This run uses the IHP SG13G2 PDK with a modified .lib file. The gates' delay, capacitance and power values were changed, so the results differ from those of the original IHP SG13G2. The other PDK files (.lef, .gds, wire RC) are unchanged.

==> src/rtl/fifo_ctrl_param_if.sv <==
// Request/response bundle between user request logic and the FIFO controller.
// The master drives requests; the slave (controller) drives RAM enables,
// pointers, occupancy and status flags.
interface fifo_ctrl_param_if #(
    parameter int unsigned ADDR_W = 4
);
    logic              read;
    logic              write;
    logic              flush;
    logic              err_clr;
    logic              wr_en;
    logic              rd_en;
    logic [ADDR_W-1:0] writeAddr;
    logic [ADDR_W-1:0] readAddr;
    logic [ADDR_W:0]   count;
    logic              empty;
    logic              full;
    logic              almost_empty;
    logic              almost_full;
    logic              overflow;
    logic              underflow;
    logic              error;

    modport master (
        output read, write, flush, err_clr,
        input  wr_en, rd_en, writeAddr, readAddr, count,
        input  empty, full, almost_empty, almost_full,
        input  overflow, underflow, error
    );

    modport slave (
        input  read, write, flush, err_clr,
        output wr_en, rd_en, writeAddr, readAddr, count,
        output empty, full, almost_empty, almost_full,
        output overflow, underflow, error
    );
endinterface

==> src/rtl/fifo_ctrl_param.sv <==
// Parametrised FIFO controller: head/tail pointers and occupancy count for a
// dual-port RAM, with simultaneous read/write, flush, threshold flags and
// overflow/underflow reporting.
// Optional feature macro: FIFO_CTRL_STICKY_ERR_EN (sticky error register
// cleared by err_clr); when undefined, error is a combinational pulse.
module fifo_ctrl_param #(
    parameter int unsigned ADDR_W    = 4,
    parameter int unsigned AFULL_TH  = (1 << ADDR_W) - 2,
    parameter int unsigned AEMPTY_TH = 2
) (
    input logic              clk,
    input logic              reset,
    fifo_ctrl_param_if.slave bus
);
    localparam int unsigned DEPTH = 1 << ADDR_W;
    localparam int unsigned CNT_W = ADDR_W + 1;
    localparam logic [CNT_W-1:0] DEPTH_C  = CNT_W'(DEPTH);
    localparam logic [CNT_W-1:0] AFULL_C  = CNT_W'(AFULL_TH);
    localparam logic [CNT_W-1:0] AEMPTY_C = CNT_W'(AEMPTY_TH);

    logic [ADDR_W-1:0] head_q;
    logic [ADDR_W-1:0] tail_q;
    logic [CNT_W-1:0]  count_q;

    logic empty_c;
    logic full_c;
    logic rd_acc_c;
    logic wr_acc_c;
    logic ovf_c;
    logic unf_c;

    // Request acceptance and error pulses; all qualified off while in reset.
    always_comb begin
        empty_c  = (count_q == '0);
        full_c   = (count_q == DEPTH_C);
        rd_acc_c = reset & bus.read & ~empty_c & ~bus.flush;
        wr_acc_c = reset & bus.write & ~bus.flush & (~full_c | rd_acc_c);
        ovf_c    = reset & bus.write & full_c & ~rd_acc_c & ~bus.flush;
        unf_c    = reset & bus.read & empty_c & ~bus.flush;
    end

    // Pointer and occupancy update; flush overrides any accepted request.
    always_ff @(posedge clk or negedge reset) begin
        if (!reset) begin
            head_q  <= '0;
            tail_q  <= '0;
            count_q <= '0;
        end else if (bus.flush) begin
            head_q  <= '0;
            tail_q  <= '0;
            count_q <= '0;
        end else begin
            if (rd_acc_c) head_q <= head_q + ADDR_W'(1);
            if (wr_acc_c) tail_q <= tail_q + ADDR_W'(1);
            if (wr_acc_c && !rd_acc_c)      count_q <= count_q + CNT_W'(1);
            else if (rd_acc_c && !wr_acc_c) count_q <= count_q - CNT_W'(1);
        end
    end

    assign bus.rd_en        = rd_acc_c;
    assign bus.wr_en        = wr_acc_c;
    assign bus.readAddr     = head_q;
    assign bus.writeAddr    = tail_q;
    assign bus.count        = count_q;
    assign bus.empty        = empty_c;
    assign bus.full         = full_c;
    assign bus.almost_full  = (count_q >= AFULL_C);
    assign bus.almost_empty = (count_q <= AEMPTY_C);
    assign bus.overflow     = ovf_c;
    assign bus.underflow    = unf_c;

`ifdef FIFO_CTRL_STICKY_ERR_EN
    logic err_q;

    // Sticky error: a new event in the same cycle as err_clr keeps it set.
    always_ff @(posedge clk or negedge reset) begin
        if (!reset) begin
            err_q <= 1'b0;
        end else if (ovf_c || unf_c) begin
            err_q <= 1'b1;
        end else if (bus.err_clr) begin
            err_q <= 1'b0;
        end
    end

    assign bus.error = err_q;
`else
    logic unused_err_clr;

    assign unused_err_clr = bus.err_clr;
    assign bus.error      = ovf_c | unf_c;
`endif
endmodule

==> src/flat_wrapper.sv <==
// flat-port wrapper written by rule: the top's interface ports become plain ports
module fifo_ctrl_param_flat 
#(
    parameter int unsigned ADDR_W    = 4,
    parameter int unsigned AFULL_TH  = (1 << ADDR_W) - 2,
    parameter int unsigned AEMPTY_TH = 2
)
  (clk, reset, bus_read, bus_write, bus_flush, bus_err_clr, bus_wr_en, bus_rd_en, bus_writeAddr, bus_readAddr, bus_count, bus_empty, bus_full, bus_almost_empty, bus_almost_full, bus_overflow, bus_underflow, bus_error);
  fifo_ctrl_param_if #(.ADDR_W(ADDR_W)) bus_i ();
  input logic clk;
  input logic reset;
  input wire logic [$bits(bus_i.read)-1:0] bus_read;
  input wire logic [$bits(bus_i.write)-1:0] bus_write;
  input wire logic [$bits(bus_i.flush)-1:0] bus_flush;
  input wire logic [$bits(bus_i.err_clr)-1:0] bus_err_clr;
  output wire logic [$bits(bus_i.wr_en)-1:0] bus_wr_en;
  output wire logic [$bits(bus_i.rd_en)-1:0] bus_rd_en;
  output wire logic [$bits(bus_i.writeAddr)-1:0] bus_writeAddr;
  output wire logic [$bits(bus_i.readAddr)-1:0] bus_readAddr;
  output wire logic [$bits(bus_i.count)-1:0] bus_count;
  output wire logic [$bits(bus_i.empty)-1:0] bus_empty;
  output wire logic [$bits(bus_i.full)-1:0] bus_full;
  output wire logic [$bits(bus_i.almost_empty)-1:0] bus_almost_empty;
  output wire logic [$bits(bus_i.almost_full)-1:0] bus_almost_full;
  output wire logic [$bits(bus_i.overflow)-1:0] bus_overflow;
  output wire logic [$bits(bus_i.underflow)-1:0] bus_underflow;
  output wire logic [$bits(bus_i.error)-1:0] bus_error;
  assign bus_i.read = bus_read;
  assign bus_i.write = bus_write;
  assign bus_i.flush = bus_flush;
  assign bus_i.err_clr = bus_err_clr;
  assign bus_wr_en = bus_i.wr_en;
  assign bus_rd_en = bus_i.rd_en;
  assign bus_writeAddr = bus_i.writeAddr;
  assign bus_readAddr = bus_i.readAddr;
  assign bus_count = bus_i.count;
  assign bus_empty = bus_i.empty;
  assign bus_full = bus_i.full;
  assign bus_almost_empty = bus_i.almost_empty;
  assign bus_almost_full = bus_i.almost_full;
  assign bus_overflow = bus_i.overflow;
  assign bus_underflow = bus_i.underflow;
  assign bus_error = bus_i.error;
  fifo_ctrl_param #(.ADDR_W(ADDR_W), .AFULL_TH(AFULL_TH), .AEMPTY_TH(AEMPTY_TH)) u_core (.clk(clk), .reset(reset), .bus(bus_i));
endmodule
==> config.mk <==
export PLATFORM = ihp-sg13g2
export DESIGN_NAME = fifo_ctrl_param_flat
export DESIGN_NICKNAME = d
export VERILOG_FILES = /design/src/rtl/fifo_ctrl_param_if.sv /design/src/rtl/fifo_ctrl_param.sv /design/src/flat_wrapper.sv
export SDC_FILE = /design/constraint.sdc
export NUM_CORES = 1
export LEC_CHECK = 0
export BUFFER_PORTS_ARGS = -buffer_cell sg13g2_buf_2
export CORE_AREA = 25 25 88 91
export DETAILED_ROUTE_END_ITERATION = 10
export DIE_AREA = 0 0 113 116
export LIB_FILES = /design/modified/sg13g2_stdcell_typ_1p20V_25C.lib
export PLACE_DENSITY_LB_ADDON = 0.25
export REMOVE_ABC_BUFFERS = 1
export SLEW_MARGIN = 20
export SYNTH_ARGS = -nofsm -noshare
export SYNTH_HDL_FRONTEND = slang
export SYNTH_SLANG_ARGS = --single-unit
==> constraint.sdc <==
create_clock -name clk -period 1.4 [get_ports clk]
set_input_delay 0.07 -clock clk [delete_from_list [all_inputs] [get_ports clk]]
set_output_delay 0.07 -clock clk [all_outputs]
set_load 0.1 [all_outputs]
==> ihp-sg13g2_excerpts/config.mk <==
# From ihp-sg13g2/config.mk (excerpt)
# The design's config.mk overrides what is set with ?=.
export DONT_USE_CELLS += \
sg13g2_lgcp_1 \
sg13g2_sighold \
sg13g2_slgcp_1 \
sg13g2_dfrbp_2
export CORE_MARGIN ?= 17.5
export PLACE_DENSITY ?= 0.65
export MIN_ROUTING_LAYER    ?= Metal2
export MAX_ROUTING_LAYER    ?= Metal5
==> ihp-sg13g2_excerpts/tech.lef <==
# From ihp-sg13g2/lef/sg13g2_tech.lef (excerpt)
LAYER Metal2
  TYPE ROUTING ;
  DIRECTION VERTICAL ;
  PITCH 0.48 ;
  WIDTH 0.20 ;
END Metal2
LAYER Metal3
  TYPE ROUTING ;
  DIRECTION HORIZONTAL ;
  PITCH 0.42 ;
  WIDTH 0.20 ;
END Metal3
LAYER Metal4
  TYPE ROUTING ;
  DIRECTION VERTICAL ;
  PITCH 0.48 ;
  WIDTH 0.20 ;
END Metal4
LAYER Metal5
  TYPE ROUTING ;
  DIRECTION HORIZONTAL ;
  PITCH 0.42 ;
  WIDTH 0.20 ;
END Metal5
# From ihp-sg13g2/lef/sg13g2_stdcell.lef (excerpt)
SITE CoreSite
  CLASS CORE ;
  SIZE 0.48 BY 3.78 ;
END CoreSite
==> ihp-sg13g2_excerpts/setRC.tcl <==
# From ihp-sg13g2/setRC.tcl (excerpt)
# Resistance in kohm and capacitance in pF, per um of wire. Final timing uses extracted values instead.
set_layer_rc -layer Metal2 -resistance 2.53519E-03 -capacitance 1.69121E-04
set_layer_rc -layer Metal3 -resistance 1.54329E-03 -capacitance 1.82832E-04
set_layer_rc -layer Metal4 -resistance 6.31424E-04 -capacitance 1.66454E-04
set_layer_rc -layer Metal5 -resistance 6.84051E-04 -capacitance 8.57431E-05
set_wire_rc -signal -resistance 2.07259E-03 -capacitance 1.73072E-04
set_wire_rc -clock -resistance 2.48603E-03 -capacitance 1.44812E-04
==> ihp-sg13g2_excerpts/modified/cells.lib <==
/* Modified .lib (not the original IHP SG13G2 values) */
/* Excerpt of the modified library that the flow read. It holds, for a selection of cell families,
   the type with the most total area after synthesis. Some cells of the worst setup path after
   layout are included. Some of that path's arcs have their delay table, with only the index points
   near the path's slews and loads. The other tables are samples, cut to their first index points.
   Other cells, attributes and tables are omitted. */
/* /design/modified/sg13g2_stdcell_typ_1p20V_25C.lib (modified) */
library (sg13g2_stdcell_typ_1p20V_25C) {
  delay_model : table_lookup;
  capacitive_load_unit (1,pf);
  leakage_power_unit : "1pW";
  time_unit : "1ns";
  voltage_unit : "1V";
  nom_voltage : 1.2;
  power_lut_template (POWER_7x7ds1) {
    variable_1 : input_transition_time;
    variable_2 : total_output_net_capacitance;
  }
  lu_table_template (TIMING_DELAY_7x7ds1) {
    variable_1 : input_net_transition;
    variable_2 : total_output_net_capacitance;
  }
  power_lut_template (passive_POWER_7x1ds1) {
    variable_1 : input_transition_time;
  }
  cell (sg13g2_a21oi_1) {
    area : 9.072;
    cell_leakage_power : 65.2519;
    pin (Y) {
      direction : "output";
      function : "!((A1*A2)+B1)";
      timing () {
        related_pin : "A1";
        timing_sense : negative_unate;
        timing_type : combinational;
        cell_rise (TIMING_DELAY_7x7ds1) {
          index_1 ("0.0186, 0.0966");
          index_2 ("0.001, 0.0234");
          values ( \
            "0.0258006, 0.0982867", \
            "0.0399563, 0.116139" \
          );
        }
      }
      internal_power () {
        related_pin : "B1";
        rise_power (POWER_7x7ds1) {
          index_1 ("0.0186, 0.0966, 0.174");
          index_2 ("0.001, 0.0234");
          values ( \
            "0.00220478, 0.00264468", \
            "0.00214634, 0.00240001", \
            "0.00229774, 0.00232475" \
          );
        }
      }
    }
    pin (A1) {
      direction : "input";
      capacitance : 0.00337559;
    }
    pin (A2) {
      direction : "input";
      capacitance : 0.00341543;
    }
    pin (B1) {
      direction : "input";
      capacitance : 0.00322368;
    }
  }
  cell (sg13g2_and2_1) {
    area : 9.072;
    cell_leakage_power : 110.088;
    pin (X) {
      direction : "output";
      function : "(A*B)";
      timing () {
        related_pin : "A";
        timing_sense : positive_unate;
        timing_type : combinational;
        cell_rise (TIMING_DELAY_7x7ds1) {
          index_1 ("0.0186, 0.0966");
          index_2 ("0.001, 0.0234");
          values ( \
            "0.0543639, 0.110767", \
            "0.0807595, 0.137961" \
          );
        }
      }
    }
    pin (A) {
      direction : "input";
      capacitance : 0.00294937;
    }
    pin (B) {
      direction : "input";
      capacitance : 0.0029419;
    }
  }
  cell (sg13g2_buf_1) {
    area : 7.2576;
    cell_leakage_power : 62.8807;
    pin (X) {
      direction : "output";
      function : "A";
    }
    pin (A) {
      direction : "input";
      capacitance : 0.0024671;
    }
  }
  cell (sg13g2_buf_2) {
    area : 9.072;
    pin (X) {
      direction : "output";
      function : "A";
      timing () {
        related_pin : "A";
        timing_sense : positive_unate;
        timing_type : combinational;
        cell_rise (TIMING_DELAY_7x7ds1) {
          index_1 ("0.0186, 0.0966");
          index_2 ("0.078, 0.1296");
          values ( \
            "0.137673, 0.195954", \
            "0.168836, 0.227076" \
          );
        }
      }
    }
    pin (A) {
      direction : "input";
      capacitance : 0.00285499;
    }
  }
  cell (sg13g2_dfrbpq_1) {
    area : 48.9888;
    cell_leakage_power : 428.833;
    pin (Q) {
      direction : "output";
      function : "IQ";
      timing () {
        related_pin : "CLK";
        timing_sense : non_unate;
        timing_type : rising_edge;
        cell_fall (TIMING_DELAY_7x7ds1) {
          index_1 ("0.0186, 0.0966, 0.174");
          index_2 ("0.0234, 0.039, 0.0648, 0.108");
          values ( \
            "0.110833, 0.129177, 0.159455, 0.21012", \
            "0.130832, 0.14925, 0.179512, 0.230096", \
            "0.144217, 0.162614, 0.192866, 0.24345" \
          );
        }
      }
    }
    pin (CLK) {
      direction : "input";
      capacitance : 0.00404373;
      internal_power () {
        rise_power (passive_POWER_7x1ds1) {
          index_1 ("0.0186, 0.0966, 0.174");
          values ( \
            "0.00961072, 0.00927463, 0.0092976" \
          );
        }
      }
    }
    pin (D) {
      direction : "input";
      capacitance : 0.00207265;
    }
    pin (RESET_B) {
      direction : "input";
      capacitance : 0.00742652;
    }
    ff (IQ,IQN) {
      clear : "RESET_B'";
      clocked_on : "CLK";
      next_state : "D";
    }
  }
  cell (sg13g2_inv_1) {
    area : 5.4432;
    cell_leakage_power : 48.5125;
    pin (Y) {
      direction : "output";
      function : "!(A)";
      timing () {
        related_pin : "A";
        timing_sense : negative_unate;
        timing_type : combinational;
        cell_fall (TIMING_DELAY_7x7ds1) {
          index_1 ("0.174, 0.3294, 0.6408");
          index_2 ("0.001, 0.0234");
          values ( \
            "0.0317563, 0.0956938", \
            "0.0402999, 0.127789", \
            "0.0520168, 0.175198" \
          );
        }
      }
    }
    pin (A) {
      direction : "input";
      capacitance : 0.00432985;
    }
  }
  cell (sg13g2_mux2_1) {
    area : 18.144;
    cell_leakage_power : 123.169;
    pin (X) {
      direction : "output";
      function : "(!S*A0)+(S*A1)";
      timing () {
        related_pin : "A0";
        timing_sense : positive_unate;
        timing_type : combinational;
        cell_rise (TIMING_DELAY_7x7ds1) {
          index_1 ("0.0186, 0.0966");
          index_2 ("0.001, 0.0234");
          values ( \
            "0.0730967, 0.138437", \
            "0.105955, 0.171603" \
          );
        }
      }
    }
    pin (A0) {
      direction : "input";
      capacitance : 0.00369813;
    }
    pin (A1) {
      direction : "input";
      capacitance : 0.00383653;
    }
    pin (S) {
      direction : "input";
      capacitance : 0.00671691;
    }
  }
  cell (sg13g2_nand3b_1) {
    area : 12.7008;
    cell_leakage_power : 73.9882;
    pin (Y) {
      direction : "output";
      function : "!(!A_N*B*C)";
      timing () {
        related_pin : "A_N";
        timing_sense : positive_unate;
        timing_type : combinational;
        cell_rise (TIMING_DELAY_7x7ds1) {
          index_1 ("0.0186, 0.0966, 0.174");
          index_2 ("0.001, 0.0234");
          values ( \
            "0.0312975, 0.068115", \
            "0.0503578, 0.087536", \
            "0.0624623, 0.0998925" \
          );
        }
      }
    }
    pin (A_N) {
      direction : "input";
      capacitance : 0.00242259;
    }
    pin (B) {
      direction : "input";
      capacitance : 0.00324067;
    }
    pin (C) {
      direction : "input";
      capacitance : 0.00325893;
    }
  }
  cell (sg13g2_nor2_1) {
    area : 7.2576;
    cell_leakage_power : 43.9495;
    pin (Y) {
      direction : "output";
      function : "!(A+B)";
      timing () {
        related_pin : "B";
        timing_sense : negative_unate;
        timing_type : combinational;
        cell_rise (TIMING_DELAY_7x7ds1) {
          index_1 ("0.0186, 0.0966");
          index_2 ("0.001, 0.0234");
          values ( \
            "0.0258739, 0.122555", \
            "0.0425724, 0.148327" \
          );
        }
      }
      internal_power () {
        related_pin : "B";
        rise_power (POWER_7x7ds1) {
          index_1 ("0.0186, 0.0966, 0.174");
          index_2 ("0.001, 0.0234, 0.039");
          values ( \
            "0.00298437, 0.00354257, 0.00354592", \
            "0.00287292, 0.00320416, 0.00325161", \
            "0.00307879, 0.00317461, 0.00320004" \
          );
        }
      }
    }
    pin (A) {
      direction : "input";
      capacitance : 0.0035576;
    }
    pin (B) {
      direction : "input";
      capacitance : 0.0034153;
    }
  }
  cell (sg13g2_o21ai_1) {
    area : 9.072;
    cell_leakage_power : 83.5824;
    pin (Y) {
      direction : "output";
      function : "!((A1+A2)*B1)";
      timing () {
        related_pin : "A1";
        timing_sense : negative_unate;
        timing_type : combinational;
        cell_rise (TIMING_DELAY_7x7ds1) {
          index_1 ("0.0186, 0.0966, 0.174");
          index_2 ("0.001, 0.0234, 0.039");
          values ( \
            "0.0454522, 0.152066, 0.225069", \
            "0.0648368, 0.174102, 0.247297", \
            "0.0774411, 0.19296, 0.266423" \
          );
        }
      }
    }
    pin (A1) {
      direction : "input";
      capacitance : 0.00357384;
    }
    pin (A2) {
      direction : "input";
      capacitance : 0.00354104;
    }
    pin (B1) {
      direction : "input";
      capacitance : 0.00340221;
    }
  }
  cell (sg13g2_or3_1) {
    area : 12.7008;
    cell_leakage_power : 56.0846;
    pin (X) {
      direction : "output";
      function : "(A+B+C)";
      timing () {
        related_pin : "A";
        timing_sense : positive_unate;
        timing_type : combinational;
        cell_rise (TIMING_DELAY_7x7ds1) {
          index_1 ("0.0186, 0.0966, 0.174");
          index_2 ("0.001, 0.0234, 0.039");
          values ( \
            "0.0335693, 0.0687424, 0.0914716", \
            "0.0548298, 0.090208, 0.112916", \
            "0.0692843, 0.10523, 0.127919" \
          );
        }
      }
    }
    pin (A) {
      direction : "input";
      capacitance : 0.00259423;
    }
    pin (B) {
      direction : "input";
      capacitance : 0.00252763;
    }
    pin (C) {
      direction : "input";
      capacitance : 0.00240308;
    }
  }
  cell (sg13g2_xor2_1) {
    area : 14.5152;
    cell_leakage_power : 112.738;
    pin (X) {
      direction : "output";
      function : "(A^B)";
      timing () {
        related_pin : "A";
        timing_sense : non_unate;
        timing_type : combinational;
        cell_rise (TIMING_DELAY_7x7ds1) {
          index_1 ("0.0186, 0.0966");
          index_2 ("0.001, 0.0234, 0.039");
          values ( \
            "0.038172, 0.123934, 0.182671", \
            "0.0567707, 0.145449, 0.204378" \
          );
        }
      }
    }
    pin (A) {
      direction : "input";
      capacitance : 0.00775611;
    }
    pin (B) {
      direction : "input";
      capacitance : 0.00693307;
    }
  }
}
# results with the modified .lib
==> Use of the excerpt's cells after synthesis <==
{ "synth_cells_by_type": {"columns": ["cell", "n", "total_area_um2"], "rows": [
  ["dfrbpq_1", 13, 636.9],
  ["nor2_1", 12, 87.1],
  ["a21oi_1", 9, 81.6],
  ["nand3b_1", 6, 76.2],
  ["xor2_1", 4, 58.1],
  ["o21ai_1", 6, 54.4],
  ["inv_1", 5, 27.2],
  ["or3_1", 2, 25.4],
  ["and2_1", 2, 18.1],
  ["mux2_1", 1, 18.1],
  ["buf_1", 1, 7.3],
  ["other types (11)", 28, 304.8],
  ["total", 89, 1395.2]
]} }

==> Slew, load and delay along the final worst setup path <==
With extracted wires. A load is pins plus wire; the timer also models wire resistance, so a delay can differ from the table's value at that load.
{ "layout_launch": {"path_type": "flip-flop to output port", "launch_clk_at_ns": 0.1489} }
{ "layout_arcs": {"columns": ["cell", "arc", "edge_in_out", "input_wire_delay_ns", "input_transition_ns", "fanout", "output_load_pF", "arc_delay_ns", "t_out_ns"], "rows": [
  ["dfrbpq_1", "CLK to Q", "rise to fall", 0.0000, 0.0739, 8, 0.0452, 0.1500, 0.2989],
  ["nor4_2", "A to Y", "fall to rise", 0.0007, 0.0761, 6, 0.0294, 0.2195, 0.5191],
  ["inv_1", "A to Y", "rise to fall", 0.0003, 0.2156, 4, 0.0170, 0.0842, 0.6035],
  ["nor2_1", "B to Y", "fall to rise", 0.0001, 0.0650, 2, 0.0083, 0.0692, 0.6728],
  ["and2_1", "A to X", "rise to rise", 0.0001, 0.0659, 1, 0.0042, 0.0784, 0.7512],
  ["buf_2", "A to X", "rise to rise", 0.0000, 0.0259, 1, 0.1029, 0.1677, 0.9189]
]} }
{ "layout_capture": {"arrival_time_ns": 0.9204, "t_required_ns": 1.3300, "setup_slack_ns": 0.4096} }

# results with the modified .lib
==> flow_summary.toml <==
[timing]
rsz0062_at_grt = "no"
fin_crit_ns = 0.990
tightest_slew_ns = 0.216
timing.final.crit_share_pct = 70.7
maxSlewHeadroom_pct = 91.4
setup_viol = 0
hold_viol = 0
hold_ws_ns = 0.0439
maxSlewViolCount = 0
drv_fanout = 0
tns_ns = 0
max_clock_freq_mhz = 1010
setup_slack_ns = 0.410
fin_worst_skew_ns = 0.00226

[setup_path]
max_stage_delay_ns = 0.22
cp.required_ns = 1.33
end_kind = "output pin"
path_max_fanout = 8
reg2reg_depth = 6
criticalPathCategory = "reg2out"
worstSetupStartpointType = "flop"
cp.arrival_ns = 0.92
cp_cell_sequence = "nor4_2 > inv_1 > nor2_1 > and2_1 > buf_2"
slowest_stage = "nor4_2"

[finish]
fin_cells = 123
design_area_sq_mm = 0.00169
seq_area_sq_um = 637
fin_nets = 130
fillCellCount = 255
antennaDiodeCount = 0
multi_input_area_sq_um = 724
area_growth_pct = 21.3
drive_above_1_share_pct = 26.8

[placed_design]
dp_hpwl_mm = 2.44
gp_congestion = 0.506
io_buffers = 26
post-place-ws_ns = 0.533
dp_cells = 119
placed_area_sq_mm = 0.00166

[clocking]
cts_root_buf = "buf_2"
clockBufferDepth = 2
cts_tree = "done"
cts.clk_slew.worst_paths_ns = 0.08
cts_buffers = 3
hold_buffers = 0
cts.sinks = 13
post-cts-setup-buffer-count = 0
htreeDepth = 1
cts_resized = 0
clock_latency_ns = 0.15

[grt]
groute.usage.overall_pct = 3.27
grt_max_degree = 9
grt_pass1_wl_mm = 4.72
antenna_found_initial = 0
grt_overflow = 0
grt_pass1_vias = 727

[yosys]
synth_common_cells = "13 x dfrbpq_1, 12 x nor2_1, 9 x a21oi_1"
yosys_warnings = 1
syn_inst = 89
ys_seq_elements = 13
synth_seq_area_share_pct = 45.6
synthTopCellsByArea = "dfrbpq_1 46%, nor2_1 6.2%, a21oi_1 5.9%"
avgSynthCellArea_sq_um = 15.7
syn_area_sq_mm = 0.00140
synth_top_area_share_pct = 45.6
synth.most_common_cell = "dfrbpq_1"
yosysTopAreaCell = "dfrbpq_1"
synthFlopType = "dfrbpq_1"
synth.distinct_cells = 22

[run_status]
status = "finished clean"

[drt]
routed_wl_mm = 3.02
wire_per_inst_um = 24.6
drtIter0Drc = 62
vias_per_cell = 5.96
first_pass_iters = 4
drc = 0
num_vias = 733
final_antenna_net_count = 0

[power]
vdd_ir_drop_max_mv = 2.04
p_leak_nw = 87.5
pwr_density_cell_mw_per_mm2 = 394

[floorplanning]
dieArea_sq_mm = 0.0131
die_width_um = 113
start_util_pct = 34.8
die_h_um = 116
std_cell_rows = 17
nWellTaps = 0
io_pins = 28
fp.coreArea_sq_mm = 0.00401

[hold_path]
holdCritPathClass = "in2async"

[run]
max-cap-violations = 0
[final cells by class]
cell class	count	area share (%)
Clock buffer	3	1.61
Timing Repair Buffer	31	16.1
Clock inverter	1	0.322
Inverter	5	1.61
Multi-Input combinational cell	70	42.8
Sequential cell	13	37.6
[placed cells by master (no fill, tap or decap)]
cell,instances
buf_2,29
dfrbpq_1,13
nor2_1,12
a21oi_1,9
inv_1,6
nand3b_1,6
nor3_1,6
o21ai_1,6
buf_1,5
nand3_1,4
nand2_1,4
xor2_1,4
xnor2_1,3
nor4_1,3
nor4_2,2
and2_1,2
nand4_1,2
or3_1,2
nor2b_2,1
and2_2,1
mux2_1,1
nor2b_1,1
a22oi_1,1
[power by group]
group	total, mW	internal, mW	switching [mW]
registers	0.439	0.436	0.00282
logic	0.0910	0.0216	0.0695
clock network	0.138	0.0411	0.0963
[flip-flops by register name, summed over array words and instances, names as in the netlist]
register / flops
u_core.bus.count: 5
u_core.bus.readAddr: 4
u_core.bus.writeAddr: 4
[per-layer routing]
layer / vias to the layer above / routed length (um) / share of wire, % / track usage [%]
Metal1: 394 / - / - / -
Metal2: 323 / 1610 / 53 / 7.98
Metal3: 16 / 1350 / 45 / 5.35
Metal4: 0 / 56 / 1.9 / 0
Metal5: - / 0 / 0 / 0
[logic make-up after synthesis]
kind of cell,share of synthesized area (%)
AOI/OAI and AO/OA,10.5
xor gates and xnor gates,7.28
buffers and inverters,2.47
DFF,45.6
muxes,1.30
and+or+nand+nor,32.8
[worst max-delay path, delay by kind of cell, from the launching register on]
kind	cells	cell delay, ns
flops	1	0.15
buf+inv	2	0.25
simple gates	3	0.37
[per-stage QoR]
stage / util (%) / power, mW
after CTS: 42.2 / 0.673
after global placement: 41.4 / 0.539
final: 42.2 / 0.668
after floorplan: - / 0.509
after detailed placement: 41.4 / 0.541
after global routing: 42.2 / 0.694
[final timing paths]
path                            slack (ns)                      end              startpoint
worst min register to register        0.17   u_core.bus.readAddr[3]  u_core.bus.readAddr[3]
worst max register to register        0.57      u_core.bus.count[4]     u_core.bus.count[0]
worst min-delay path                  0.04      u_core.bus.count[4]                   reset
max in group asynchronous             1.12  u_core.bus.writeAddr[2]                   reset
worst max-delay path                  0.41             bus_overflow     u_core.bus.count[2]
min in group clk                      0.14  u_core.bus.writeAddr[3]               bus_flush
Note: power is estimated with default switching activity, not from simulation.
